<file path="config.mk">
export PLATFORM = ihp-sg13g2
export DESIGN_NAME = id_ex_pipe_reg
export DESIGN_NICKNAME = d
export VERILOG_FILES = /design/src/rtl/mips_pkg.sv /design/src/rtl/pipe_reg_ce_clr.sv /design/src/rtl/id_ex_pipe_reg.sv
export SDC_FILE = /design/constraint.sdc
export NUM_CORES = 1
export LEC_CHECK = 0
export BUFFER_PORTS_ARGS = -buffer_cell sg13g2_buf_2
export CAP_MARGIN = 10
export CORE_ASPECT_RATIO = 1.4
export CORE_MARGIN = 20
export CORE_UTILIZATION = 54
export DETAILED_ROUTE_END_ITERATION = 16
export MAX_ROUTING_LAYER = Metal4
export PLACE_DENSITY = 0.88
export RECOVER_POWER = 100
export SYNTH_ARGS = -nofsm -noshare
export SYNTH_HDL_FRONTEND = slang
export SYNTH_SLANG_ARGS = --single-unit
</file>
<file path="constraint.sdc">
create_clock -name clk -period 1.9 [get_ports clk]
set_clock_uncertainty 0.15 [all_clocks]
set_input_delay 0.38 -clock clk [delete_from_list [all_inputs] [get_ports clk]]
set_output_delay 0.38 -clock clk [all_outputs]
set_load 0.005 [all_outputs]
</file>
<file path="src/rtl/mips_pkg.sv">
// Shared MIPS core definitions: ALU operation codes, register constants and the
// execute-stage control word used by the pipeline registers.
package mips_pkg;

   typedef enum logic [3:0] {
      ALU_AND = 4'h0,
      ALU_OR  = 4'h1,
      ALU_ADD = 4'h2,
      ALU_SUB = 4'h6,
      ALU_SLT = 4'h7
   } aluControl_e;

   localparam logic [4:0] REG_ZERO = 5'd0;

   typedef struct packed {
      logic       regWrite;
      logic       memtoReg;
      logic       memWrite;
      logic       aluSrc;
      logic       regDst;
      logic [3:0] aluControl;
   } ctrl_t;

   localparam int    CTRL_W      = $bits(ctrl_t);
   localparam ctrl_t BUBBLE_CTRL = '0;

   // Destination register chosen by RegDst: rd for R-type, rt otherwise.
   function automatic logic [4:0] resolveWriteReg(input logic regDst,
                                                  input logic [4:0] rt,
                                                  input logic [4:0] rd);
      return regDst ? rd : rt;
   endfunction

endpackage

</file>
<file path="src/rtl/pipe_reg_ce_clr.sv">
// Generic pipeline register with clock enable and synchronous clear
// (clear wins over enable) plus asynchronous active-low reset.
module pipe_reg_ce_clr #(
   parameter int W = 8
) (
   input  logic         clk,
   input  logic         rst_n,
   input  logic         en,
   input  logic         clr,
   input  logic [W-1:0] d,
   output logic [W-1:0] q
);

   always_ff @(posedge clk or negedge rst_n) begin
      if (!rst_n)
         q <= '0;
      else if (clr)
         q <= '0;
      else if (en)
         q <= d;
   end

endmodule

</file>
<file path="src/rtl/id_ex_pipe_reg.sv">
// Decode->Execute pipeline register: bubble insertion on flush or invalid slot,
// $zero write guard, write-register resolution and saturating stall/bubble counters.
module id_ex_pipe_reg
   import mips_pkg::*;
#(
   parameter int DW   = 32,
   parameter int CNTW = 16
) (
   input  logic            clk,
   input  logic            rst_n,
   input  logic            StallE,
   input  logic            FlushE,
   input  logic            ValidD,
   input  logic [DW-1:0]   ImmD_32,
   input  logic [DW-1:0]   RD1D,
   input  logic [DW-1:0]   RD2D,
   input  logic [4:0]      RsD,
   input  logic [4:0]      RtD,
   input  logic [4:0]      RdD,
   input  logic [DW-1:0]   PCPlus4D,
   input  logic            RegWriteD,
   input  logic            MemtoRegD,
   input  logic            MemWriteD,
   input  logic            ALUSrcD,
   input  logic            RegDstD,
   input  logic [3:0]      ALUControlD,
   output logic [DW-1:0]   ImmE,
   output logic [DW-1:0]   RD1E,
   output logic [DW-1:0]   RD2E,
   output logic [4:0]      RsE,
   output logic [4:0]      RtE,
   output logic [4:0]      RdE,
   output logic [DW-1:0]   PCPlus4E,
   output logic            RegWriteE,
   output logic            MemtoRegE,
   output logic            MemWriteE,
   output logic            ALUSrcE,
   output logic            RegDstE,
   output logic [3:0]      ALUControlE,
   output logic [4:0]      WriteRegE,
   output logic            ValidE,
   output logic [CNTW-1:0] StallCntE,
   output logic [CNTW-1:0] BubbleCntE
);

   localparam int DATA_W = 4*DW + 4*5;

   logic [4:0]        writeRegD;
   ctrl_t             ctrlLoad;
   ctrl_t             ctrlE;
   logic [DATA_W-1:0] dataD;
   logic [DATA_W-1:0] dataE;
   logic              loadEn;
   logic              stallInc;
   logic              bubbleInc;

   assign writeRegD = resolveWriteReg(RegDstD, RtD, RdD);
   assign loadEn    = !StallE;

   // An invalid slot loads the all-zero control word so it can never write state.
   always_comb begin
      ctrlLoad = BUBBLE_CTRL;
      if (ValidD) begin
         ctrlLoad.regWrite   = RegWriteD && (writeRegD != REG_ZERO);
         ctrlLoad.memtoReg   = MemtoRegD;
         ctrlLoad.memWrite   = MemWriteD;
         ctrlLoad.aluSrc     = ALUSrcD;
         ctrlLoad.regDst     = RegDstD;
         ctrlLoad.aluControl = ALUControlD;
      end
   end

   assign dataD = {ImmD_32, RD1D, RD2D, PCPlus4D, RsD, RtD, RdD, writeRegD};

   pipe_reg_ce_clr #(.W(CTRL_W + 1)) u_ctrlReg (
      .clk   (clk),
      .rst_n (rst_n),
      .en    (loadEn),
      .clr   (FlushE),
      .d     ({ValidD, ctrlLoad}),
      .q     ({ValidE, ctrlE})
   );

   pipe_reg_ce_clr #(.W(DATA_W)) u_dataReg (
      .clk   (clk),
      .rst_n (rst_n),
      .en    (loadEn),
      .clr   (FlushE),
      .d     (dataD),
      .q     (dataE)
   );

   assign {ImmE, RD1E, RD2E, PCPlus4E, RsE, RtE, RdE, WriteRegE} = dataE;

   assign RegWriteE   = ctrlE.regWrite;
   assign MemtoRegE   = ctrlE.memtoReg;
   assign MemWriteE   = ctrlE.memWrite;
   assign ALUSrcE     = ctrlE.aluSrc;
   assign RegDstE     = ctrlE.regDst;
   assign ALUControlE = ctrlE.aluControl;

   // A flushed edge is a bubble, never a stall.
   assign stallInc  = StallE && !FlushE;
   assign bubbleInc = FlushE || (!StallE && !ValidD);

   always_ff @(posedge clk or negedge rst_n) begin
      if (!rst_n) begin
         StallCntE  <= '0;
         BubbleCntE <= '0;
      end else begin
         if (stallInc && (StallCntE != '1))
            StallCntE <= StallCntE + CNTW'(1);
         if (bubbleInc && (BubbleCntE != '1))
            BubbleCntE <= BubbleCntE + CNTW'(1);
      end
   end

endmodule
</file>
* After elaboration in Yosys (flattened, before gate mapping) *
Cells that the tools add are included.

word-level totals
  memories kept = 0
  word-level logic and storage cells = 25
  memory bits (writable) = 0
  bits in registers = 190
  ROM bits = 0
  output and inout bits = 190
  latch bits = 0

cells by class
  div/mod/pow operators = 0
  reductions and logical operators = 10
  add/subtract/negate cells = 2
  eq/ne operators = 3
  bitwise logic cells = 0
  shift operators = 0
  $mul = 0
  $lt $le $gt $ge = 0
  muxes and demuxes = 6

operator list
  cell                                                                     number
  148-bit 2-to-1 mux                                                       2
  16-bit by 1-bit adder with 16-bit output, second input constant          2
  16-bit inequality test, second input constant                            2
  10-bit 2-to-1 mux                                                        2
  9-bit 2-to-1 mux                                                         1
  1-bit logical AND                                                        5
  5-bit 2-to-1 mux                                                         1
  5-bit nonzero test                                                       1
  1-bit zero test                                                          3
  2-bit by 1-bit inequality test with 1-bit output, second input constant  1
  1-bit logical OR                                                         1

* Logic depth before layout (Yosys ltp) *
Gate-level depths: netlist of the first run.

  depth in word-level cells = 6
  gate-level depth with buffers = 6

* By module *
Synthesis of the first run repeated with hierarchy kept, for this count alone.

unflattened totals
  cells, all modules = 861
  area, all modules = 15806.9 um2

modules (own cells, without submodules)
  module                       instances  cells each  area an instance (um2)
  pipe_reg_ce_clr (u_dataReg)  1          642         11956.9
  id_ex_pipe_reg               1          176         3004.5
  pipe_reg_ce_clr (u_ctrlReg)  1          43          845.5

* Worst setup path before layout of the first run *
Ideal clock, no wire load.

  path type = input port to flip-flop
  start = in StallE
  end = reg BubbleCntE[14]
  library setup time = 0.122 ns
  stages = 6
  setup slack = 0.499 ns
  arrival = 1.129 ns
  buffers on the path = 2
  cell sequence = buf_1 or2_1 a21o_1 buf_8 nor4_2 mux2_1

between the ends
  word-level cells in the longest chain between the ends = 4

ends and longest elaborated chain
  element               RTL line               RTL
  from (decl)           id_ex_pipe_reg.sv:11   input logic StallE,
  1-bit zero test       id_ex_pipe_reg.sv:104  assign bubbleInc = FlushE || (!StallE && !ValidD);
  1-bit logical AND     id_ex_pipe_reg.sv:104
  1-bit logical OR      id_ex_pipe_reg.sv:104
  1-bit logical AND     id_ex_pipe_reg.sv:113  if (bubbleInc && (BubbleCntE != '1))
  to (signal assigned)  id_ex_pipe_reg.sv:114  BubbleCntE <= BubbleCntE + CNTW'(1);
  to (decl)             id_ex_pipe_reg.sv:43   output logic [CNTW-1:0] BubbleCntE

Every way passes these cells.
A chain may end at the register's enable or synchronous reset.

* Final worst setup path of the first run *
  start = reg BubbleCntE[0]
  end = reg BubbleCntE[13]

between the ends
  word-level cells in the longest chain between the ends = 2
  elaborated cells on any way between the ends = 3

ends and longest elaborated chain
  element
  branches (longest 2 deep; another with 16-bit by 1-bit adder with 16-bit output)

Several ways; the timed one is not identified.

==> key figures, run 1 <==
Run status
  • Failing checks: max-fanout violations
  • Outcome: finished, violations left

Worst setup path
  • CP Launch Type: flop
  • Setup CP Type: reg2reg
  • Worst Path Max Fanout: 7
  • Arr. time, crit path: 1.53 ns
  • Reg2reg start: BubbleCntE[0]
  • Worst Reg2Reg Path Length in Cells: 5
  • Worst setup path startpoint: BubbleCntE[0]
  • CP Capture Type: flop
  • CP Data Required Time: between 1.5 and 2 ns

Pwr
  • Leak Pwr: 597 nW
  • Power Dens Cells: 534 nW/um^2
  • Tot Pwr: between 10 and 15 mW
  • Worst vdd ir: between 5 and 6 mV

Synth
  • Yosys warns: 1
  • Mapped Cells: 853
  • Yosys reg bits: between 150 and 200
  • Top_reg_cell synth: dfrbpq_1
  • Register area share after synthesis: 0.611
  • Synthesized area per cell: about 18 um^2
  • Synth area leader: dfrbpq_1
  • Top post-synthesis cells by count: dfrbpq_1 (190), a21oi_1 (171), nand2_1 (163), nand2b_1 (151), buf_1 (33)
  • Net Count, Synth: roughly 1.0k
  • Unique cell type count in the Yosys netlist: 30
  • Post-Syn Area: approximately 15000 um^2
  • Most frequent cell after synthesis: dfrbpq_1
  • Top cells by area, synth: dfrbpq_1 (61%), a21oi_1 (10%), nand2b_1 (9.0%)
  • Synth top area share: 0.611

GRT
  • Vias in the first global route: around 8k
  • GRT Overall Usage: 0.161
  • Total global routing overflow: 0
  • First-pass GRT wire length: 57.7 mm
  • Pin count of the biggest net entering global routing: 17
  • Initial antenna violation count: 0

Drt
  • DR WL/cell: roughly 30 um
  • Metal3 wire len: around 17 mm
  • Via count: 7779
  • Initial drt markers: 581
  • Routed Metal4 length: around 1.3 mm
  • DR DRC count: 0
  • Routed Wire Length: ~39 mm
  • DRT antenna net count: 0
  • Via density: ~5.9
  • WL Metal2: roughly 21 mm
  • Drt first pass iters: 5

Cells and area
  • ANT cells: 0
  • Share of cells above drive strength 1: 0.155
  • # fillers: 1264
  • Nets@finish: between 1k and 1.5k
  • Register Area: between 9000 and 10000 um^2
  • Multi-input gate area: between 5000 and 6000 um^2
  • P&R area growth vs syn: 30.3%

Clock tree
  • Post-CTS setup buffers: 0
  • Post-CTS sizing: 0
  • CTS Hold Bufs: 0
  • CTS tree: built
  • Total CTS buffers: slightly below 50
  • Worst-case clock buffer depth: 3
  • Clock Latency Late Sink: between 0.3 and 0.4 ns
  • Clock Tree Root: buf_8
  • Clock Sinks: 190
  • H-tree Lvls: 5
  • Worst-path clk slew: 0.03 ns

Flow run
  • Max Cap Viol: 0

Place
  • I/O Buffers: between 300 and 400
  • DPL Wire Length: between 30 and 40 mm
  • Gpl congestion: around 0.76

Timing
  • Unrepaired setup endpoints after global routing: no
  • Tmin final: roughly 1.4 ns
  • Fin. Hold Viols: 0
  • Worst slew pin tran: roughly 0.3 ns
  • Max Clk Rate: a little under 0.7 GHz
  • Max-fanout violation count: 1
  • Final worst-path cycle share: 0.761
  • Setup TNS: 0 ns
  • Final Setup Violations: 0
  • Max-slew violations: 0
  • Max_slew headroom: 0.879

Floorplanning
  • Die area: around 43000 um^2
  • Core area: 27300 um^2
  • Die Y: between 200 and 250 um
  • # rows: 51
  • Starting Density: 0.558
  • Chip width: approximately 180 um
  • Well Taps: 0
  • IO Pins: 347

Min path
  • HP Start: RD2D[24]
  • Worst hold stages: 3
  • Hold Crit Class: in2reg
## power by group
group	internal (mW)	switching, mW
clock network	2.50	1.23
registers	5.82	0.177
logic	0.403	0.480
total	8.73	1.88
## cell families after synthesis
family	count (synthesis)	share of synthesized area
and+or+nand+nor	391	0.220
DFF	190	0.611
buffers and inverters	68	0.0374
AOI/OAI and AO/OA	182	0.110
xor gates and xnor gates	16	0.0152
muxes	6	0.00714
## placed cells by master (no fill, tap or decap)
cell,netlist,layout
buf_1,33,313
dfrbpq_1,190,190
a21oi_1,171,171
nand2_1,163,163
buf_2,26,153
nand2b_1,151,151
buf_8,2,33
nor2_1,15,16
buf_16,0,16
xor2_1,10,10
nand4_1,9,9
nand3b_1,9,9
nor4_1,8,9
and3_1,8,8
inv_1,6,8
nand3_1,7,7
mux2_1,6,6
xnor2_1,6,6
and2_1,5,5
nor3_1,5,5
o21ai_1,4,4
a22oi_1,4,4
and4_1,3,3
a21o_1,3,3
or2_1,2,2
nor2b_1,2,2
or3_1,1,1
or2_2,1,1
## critical path: stages, from the launching register on
cell and delay [ns]:
dfrbpq_1 0.25, nand4_1 0.22, a21o_1 0.19, buf_1 0.14, nor4_1 0.22, xor2_1 0.15
## stage by stage
| step | instance area, um^2 | hold slack [ns] | std cells | utilization | setup slack [ns] |
|---|---|---|---|---|---|
| after floorplan | 15200 | 0.122 | 853 | - | 0.499 |
| after global placement | 18800 | 0.131 | 1257 | 0.689 | 0.353 |
| after detailed placement | 18800 | 0.136 | 1257 | 0.689 | 0.293 |
| after CTS | 20300 | 0.0167 | 1308 | 0.744 | 0.450 |
| after global routing | 19900 | 0.0158 | 1308 | 0.728 | 0.348 |
| final | 19900 | 0.0442 | 1308 | 0.728 | 0.454 |
## per-layer routing
metal   up-vias  part of all wire  GRT usage
Metal4        0             0.035    0.00439
Metal1     3890                 -          -
Metal2     3684              0.54      0.300
Metal5        -                 0          -
Metal3      205              0.43      0.174
## path summary, 6_finish.rpt
kind	endpoint	slack, ns
worst max-delay path	BubbleCntE[13]	0.45
worst min-delay path	u_dataReg.q[76]	0.04
worst max register to register	BubbleCntE[13]	0.45
worst min register to register	StallCntE[13]	0.14
max in group asynchronous	StallCntE[1]	0.64
min in group asynchronous	u_dataReg.q[28]	0.39
## cell type report
type                       instances  share of cell area
sequential                       190               0.469
multi-input combinational        595               0.269
clock inverter                     2            0.000548
timing repair buffer             466               0.184
clock buffer                      49              0.0757
inverter                           6             0.00164
## registers in the layout, indices dropped and copies added (netlist names)
register     flops
BubbleCntE      16
StallCntE       16
u_dataReg.q    148
u_ctrlReg.q     10
Note: power is estimated with default switching activity, not from simulation.
==> run 2, diff against run 1 <==
--- a/config.mk
+++ b/config.mk
@@ -5,14 +5,15 @@
 export SDC_FILE = /design/constraint.sdc
 export NUM_CORES = 1
 export LEC_CHECK = 0
+export ABC_AREA = 1
 export BUFFER_PORTS_ARGS = -buffer_cell sg13g2_buf_2
 export CAP_MARGIN = 10
 export CORE_ASPECT_RATIO = 1.4
 export CORE_MARGIN = 20
-export CORE_UTILIZATION = 54
+export CORE_UTILIZATION = 45
 export DETAILED_ROUTE_END_ITERATION = 16
 export MAX_ROUTING_LAYER = Metal4
-export PLACE_DENSITY = 0.88
+export PLACE_DENSITY = 0.78
 export RECOVER_POWER = 100
 export SYNTH_ARGS = -nofsm -noshare
 export SYNTH_HDL_FRONTEND = slang
==> constraint.sdc (replaced) <==
create_clock -name clk -period 1.2 [get_ports clk]
set_clock_uncertainty 0.15 [all_clocks]
set_input_delay 0.24 -clock clk [delete_from_list [all_inputs] [get_ports clk]]
set_output_delay 0.24 -clock clk [all_outputs]
set_load 0.005 [all_outputs]
==> run 2 against run 1 <==
  * Wire length is 27% higher
  * Utilization is 0.68 points higher
  * The run ends with max-fanout violations, negative setup slack unresolved
  * Critical endpoint is now StallCntE[8]
  * Worst hold slack worse by 0.0077 ns
  * Global-route usage is 2.1 points higher
  * Largest power group unchanged
  * Largest cell class unchanged
  * Die area is 12% higher
  * Via count is 18% higher
==> key figures, run 2 <==
Drt
  • DRT antenna net count: 0
  • Drt first pass iters: 5
  • Via density: 5.78
  • Initial drt markers: 755
  • DR DRC count: 0
  • WL Metal2: 26.6 mm
  • Routed Wire Length: 49.1 mm
  • Metal3 wire len: between 15 and 20 mm
  • Uppermost layer routed: Metal4
  • DR WL/cell: 30.9 um
  • Routed Metal4 length: roughly 4.9 mm
  • Via count: 9174

Synth
  • Top cells by area, synth: dfrbpq_1 (64%), o21ai_1 (10%), nand2_1 (9.3%)
  • Yosys warns: 1
  • Most frequent cell after synthesis: dfrbpq_1
  • Top_reg_cell synth: dfrbpq_1
  • Synth area leader: dfrbpq_1
  • Synth top area share: 0.640
  • Yosys reg bits: 190
  • Net Count, Synth: between 1k and 1.5k
  • Post-Syn Area: roughly 15000 um^2
  • Unique cell type count in the Yosys netlist: 21
  • Synthesized area per cell: 16.8 um^2
  • Mapped Cells: around 860
  • Register area share after synthesis: 0.640
  • Top post-synthesis cells by count: dfrbpq_1 (190), nand2_1 (186), inv_1 (176), o21ai_1 (161), buf_1 (35)

GRT
  • Total global routing overflow: 0
  • GRT Overall Usage: 0.182
  • Pin count of the biggest net entering global routing: 17
  • First-pass GRT wire length: about 70 mm
  • Vias in the first global route: ~8.9k
  • Initial antenna violation count: 0

Min path
  • Hold Crit Class: in2reg
  • HP Start: StallE

Clock tree
  • Clock Tree Root: buf_8
  • CTS tree: built
  • H-tree Lvls: 5
  • Clock Latency Late Sink: 0.37 ns
  • Worst-path clk slew: 0.03 ns
  • Worst-case clock buffer depth: 3
  • Total CTS buffers: just under 50
  • Clock Sinks: 190

Worst setup path
  • Arr. time, crit path: 1.85 ns
  • Setup CP Type: reg2reg
  • Buf/Inv on CP: 2
  • CP Data Required Time: about 1.3 ns
  • Crit path largest cell delay: between 0.15 and 0.2 ns
  • Worst setup path startpoint: StallCntE[1]
  • Reg2reg start: StallCntE[1]
  • Worst Path Max Fanout: 4
  • CP top delay family: simple AND/OR/NAND/NOR gates
  • CP Capture Type: flop
  • CP Launch Type: flop
  • CP Cell Sequence: nand2_2 -> nor3_2 -> nand4_1 -> nor3_2 -> nand4_1 -> buf_2 -> nor2_2 -> nand3_1 -> nand2_2 -> buf_1 -> nand3_1 -> nand2_1
  • CP max-delay cell: dfrbpq_2

Timing
  • Final WS setup: -0.549 ns
  • Tmin final: around 1.7 ns
  • Max_slew headroom: 0.887
  • Max Clk Rate: 0.572 GHz
  • Final Setup Violations: 33
  • Fin. Hold Viols: 0
  • Final worst-path cycle share: 1.46
  • Max-slew violations: 0
  • Worst slew pin tran: roughly 0.28 ns
  • Unrepaired setup endpoints after global routing: yes
  • Max-fanout violation count: 1

Floorplanning
  • Well Taps: 0
  • Chip width: between 150 and 200 um
  • IO Pins: ~350
  • # rows: between 50 and 60
  • Die area: just under 50000 um^2
  • Starting Density: 0.461
  • Die Y: between 200 and 300 um
  • Core area: 31500 um^2

Cells and area
  • Share of cells above drive strength 1: 0.200
  • Commonest non-fill, non-tap cell in the layout: buf_1
  • Fin cells: between 1.5k and 2k
  • P&R area growth vs syn: 59.2%
  • Nets@finish: roughly 1.7k
  • Max FFs per register: 148
  • ANT cells: 0
  • Biggest register: u_dataReg.q
  • Biggest regs: u_dataReg.q (148), BubbleCntE (16), StallCntE (16)
  • Utilization after layout: 0.735
  • Most frequent cells in the layout: buf_1 (339), buf_2 (190), dfrbpq_1 (185)

Place
  • DPL Wire Length: between 30 and 40 mm
  • Gpl congestion: ~0.74
  • I/O Buffers: around 350
  • Dpl cells: 1356

Flow run
  • Max Cap Viol: 0

Pwr
  • Tot Pwr: ~17 mW
  • Worst vdd ir: 10.1 mV
  • Leak Pwr: around 740 nW
  • Power Dens Cells: 753 nW/um^2

Run status
  • Outcome: finished, violations left
  • Failing checks: max-fanout violations, negative setup slack
run 2: cell count changes after synthesis, moves of 7 or more:
| cell | delta |
|---|---|
| a21oi_1 | -163 |
| and3_1 | -8 |
| buf_2 | -26 |
| inv_1 | +170 |
| nand2_1 | +23 |
| nand2b_1 | -147 |
| nand3_1 | +26 |
| nand3b_1 | -9 |
| nor2_1 | +7 |
| nor2b_1 | +8 |
| nor4_1 | -8 |
| o21ai_1 | +157 |
run 2: kinds of logic after synthesis:
family          Yosys count  synth area share
compound gates          172             0.108
mux                       2           0.00249
simple gates            268             0.144
flops                   190             0.640
buf+inv                 216            0.0902
xor+xnor                 16            0.0160
run 2: final timing paths:
path                                         to  slack [ns]  cells after the start
worst min-delay path             u_ctrlReg.q[4]        0.04                      5
worst max register to register     StallCntE[8]       -0.55                     12
min in group asynchronous          StallCntE[9]        0.17                      2
worst max-delay path               StallCntE[8]       -0.55                     12
worst min register to register   u_ctrlReg.q[4]        0.14                      2
max in group asynchronous       u_dataReg.q[20]        0.07                      4
run 2: per-layer routing:
metal / GRT usage / up-vias
Metal1: - / 4274
Metal4: 0.0239 / 0
Metal2: 0.365 / 4341
Metal5: - / -
Metal3: 0.162 / 559
run 2: final cells by class:
class | instances | area [um^2]
clock buffer | 51 | 1520
clock inverter | 2 | 10.9
fill | 1333 | 8370
inverter | 176 | 974
multi-input combinational | 458 | 4060
sequential | 190 | 9320
timing repair buffer | 710 | 7280
run 2: timing repair:
item / 4_1_cts / 5_1_grt
hold buffers: 151 / 0
endpoints found under the setup margin: 34 / 47
endpoints found under the hold margin: 151 / 0
setup buffers: 38 / 7
gates resized for setup: 19 / 41
pin swaps: 21 / 14
run 2: through the flow:
stage               instance area, um^2  setup WS, ns  setup TNS [ns]  hold slack [ns]
finish                            23200        -0.549          -10.23           0.0365
global route                      23200        -0.635          -14.61           0.0420
CTS                               23700        -0.376           -7.18          0.00726
detailed placement                19400        -0.402          -15.75            0.133
global placement                  19400        -0.297           -8.70            0.128
floorplan                         14600        -0.555           -8.71            0.125
run 2: power by group:
part	switching (mW)	internal [mW]
Sequential	0.191	9.17
Combinational	1.02	1.06
Clock	2.01	3.98
run 2: worst register-to-register path, stage delays in order (launching register included):
cell and delay (ns):
dfrbpq_2 0.19, nand2_2 0.06, nor3_2 0.09, nand4_1 0.17, nor3_2 0.13, nand4_1 0.16
buf_2 0.14, nor2_2 0.07, nand3_1 0.11, nand2_2 0.09, buf_1 0.10, nand3_1 0.09
nand2_1 0.07
==> run 3, diff against run 2 <==
--- a/config.mk
+++ b/config.mk
@@ -5,7 +5,6 @@
 export SDC_FILE = /design/constraint.sdc
 export NUM_CORES = 1
 export LEC_CHECK = 0
-export ABC_AREA = 1
 export BUFFER_PORTS_ARGS = -buffer_cell sg13g2_buf_2
 export CAP_MARGIN = 10
 export CORE_ASPECT_RATIO = 1.4
@@ -15,6 +14,7 @@
 export MAX_ROUTING_LAYER = Metal4
 export PLACE_DENSITY = 0.78
 export RECOVER_POWER = 100
+export SETUP_SLACK_MARGIN = 0.15
 export SYNTH_ARGS = -nofsm -noshare
 export SYNTH_HDL_FRONTEND = slang
 export SYNTH_SLANG_ARGS = --single-unit
==> run 3 against run 2 <==
  * The flow still finishes with violations (max-fanout violations, negative setup slack)
  * Sequential share of layout area down 4.6 points
  * Non-clock buffer count up 195
  * First-iteration DRC count up 65%
  * Clock-buffer cell count up 2
  * Cell count up 10%
  * Combinational power up 49%
  * Fmax up 30%
  * Register-to-register slack better by 0.41 ns
  * Wire length up 27%
  * Worst setup slack better by 0.41 ns
  * Die area up 3.9%
  * Power up 7.6%
  * Highest routed layer unchanged
==> key figures, run 3 (synthesis gave the netlist of run 1 again) <==
Worst setup path
  • CP top delay family: buffers and inverters
  • Setup CP Type: reg2reg
  • CP Data Required Time: 1.29 ns
  • Buf/Inv on CP: 5
  • Crit path largest cell delay: around 0.20 ns
  • CP Capture Type: flop
  • Most frequent CP cell: buf_1
  • Arr. time, crit path: 1.43 ns
  • Worst Path Max Fanout: 2
  • CP Cell Sequence: nand4_1 -> buf_1 -> buf_1 -> buf_1 -> buf_2 -> nor2_2 -> buf_2 -> nand2_2 -> a21oi_1
  • CP Launch Type: flop
  • CP max-delay cell: nand4_1
  • Reg2reg setup slack: -0.14 ns

Drt
  • DR DRC count: 0
  • Drt first pass iters: 5
  • Via density: roughly 6.3
  • Routed Wire Length: 62.6 mm
  • DR WL/cell: 35.7 um
  • DRT antenna net count: 0
  • Initial drt markers: ~1.2k
  • Via count: approximately 11k

Cells and area
  • Max FFs per register: 148
  • Multi-input gate area: about 5500 um^2
  • ANT cells: 0
  • Commonest non-fill, non-tap cell in the layout: buf_1
  • # fillers: ~1.1k
  • Most frequent cells in the layout: buf_1 (451), buf_2 (208), a21oi_1 (166)
  • Nets@finish: between 1.5k and 2k
  • Biggest regs: u_dataReg.q (148), BubbleCntE (16), StallCntE (16)
  • Biggest register: u_dataReg.q
  • P&R area growth vs syn: 73.4%
  • Register Area: roughly 9400 um^2
  • Share of cells above drive strength 1: 0.248

Floorplanning
  • Die Y: approximately 260 um
  • Core area: between 30000 and 40000 um^2
  • # rows: 56
  • Well Taps: 0
  • Die area: between 50000 and 60000 um^2
  • Chip width: 196 um
  • Starting Density: 0.464
  • IO Pins: between 300 and 400

Clock tree
  • H-tree Lvls: 5
  • Worst-case clock buffer depth: 3
  • Worst-path clk slew: approximately 0.030 ns
  • Clock Tree Root: buf_8
  • Clock Sinks: between 150 and 200
  • Clock Latency Late Sink: between 0.3 and 0.4 ns
  • CTS tree: built
  • Total CTS buffers: 49

Run status
  • Outcome: finished, violations left
  • Failing checks: max-fanout violations, negative setup slack

Timing
  • Setup TNS: -1.65 ns
  • Unrepaired setup endpoints after global routing: yes
  • Worst slew pin tran: around 0.33 ns
  • Fin. Hold Viols: 0
  • Tmin final: approximately 1.3 ns
  • Max Clk Rate: around 0.74 GHz
  • Max-slew violations: 0
  • Max_slew headroom: 0.870
  • Final WS setup: -0.144 ns
  • Final worst-path cycle share: 1.12
  • Max-fanout violation count: 1
  • Final Setup Violations: 30

Place
  • I/O Buffers: between 300 and 400
  • DPL Wire Length: ~32 mm
  • Gpl congestion: 0.774
  • DP Worst Slack: -0.213 ns

Flow run
  • Max Cap Viol: 0

Pwr
  • Power Dens Cells: roughly 710 nW/um^2
  • Leak Pwr: roughly 700 nW
  • Tot Pwr: around 19 mW
  • Worst vdd ir: about 18 mV

GRT
  • Total global routing overflow: 0
  • Pin count of the biggest net entering global routing: 17
  • Initial antenna violation count: 0
  • GRT Overall Usage: 0.191
  • First-pass GRT wire length: roughly 77 mm
  • Vias in the first global route: ~9.7k

Min path
  • Hold Crit Class: in2reg
run 3: area by class of cell:
type,instances,share of cell area
inverter,6,0.00124
timing repair buffer,905,0.376
clock inverter,2,0.000412
sequential,190,0.356
clock buffer,53,0.0580
multi-input combinational,595,0.209
run 3: metrics by stage:
stage / instances / hold WS (ns) / instance area, um^2 / util
2_1_floorplan: 853 / 0.116 / 15400 / -
3_3_place_gp: 1323 / 0.131 / 19600 / 0.598
3_5_place_dp: 1326 / 0.130 / 19700 / 0.599
4_1_cts: 1671 / 0.00128 / 25200 / 0.766
5_1_grt: 1751 / 0.0179 / 26400 / 0.805
6_report: 1751 / 0.0175 / 26400 / 0.805
run 3: worst paths after layout:
kind                             startpoint          endpoint  depth (start not counted)
setup / recovery              BubbleCntE[0]     BubbleCntE[3]                          9
hold / removal                       FlushE  u_dataReg.q[121]                          3
min in group asynchronous             rst_n     BubbleCntE[0]                          2
max in group asynchronous             rst_n   u_dataReg.q[50]                          5
setup reg to reg              BubbleCntE[0]     BubbleCntE[3]                          9
hold reg to reg            u_dataReg.q[110]  u_dataReg.q[110]                          2
run 3: timing repair:
item	CTS	global route
pin swaps	27	15
hold buffers	153	0
setup buffers	137	80
gates resized for setup	84	164
endpoints found under the setup margin	179	235
hold endpoints to repair	155	0
run 3: worst min-delay path, stage by stage:
cell and delay [ns]:
buf_2 0.07, buf_2 0.14, a21oi_1 0.05
run 3: report_power, final:
group          internal [mW]  switching (mW)
Combinational           1.70            1.38
Sequential              9.27           0.259
Clock                   4.00            2.15
run 3: routing by layer:
layer   vias to the layer above  part of all wire  wire (um)  GRT usage
Metal1                     4790                 -          -          -
Metal2                     5341              0.52      32300      0.385
Metal3                      947              0.36      22600      0.177
Metal4                        0              0.12       7750     0.0138
Metal5                        -                 0          0          -
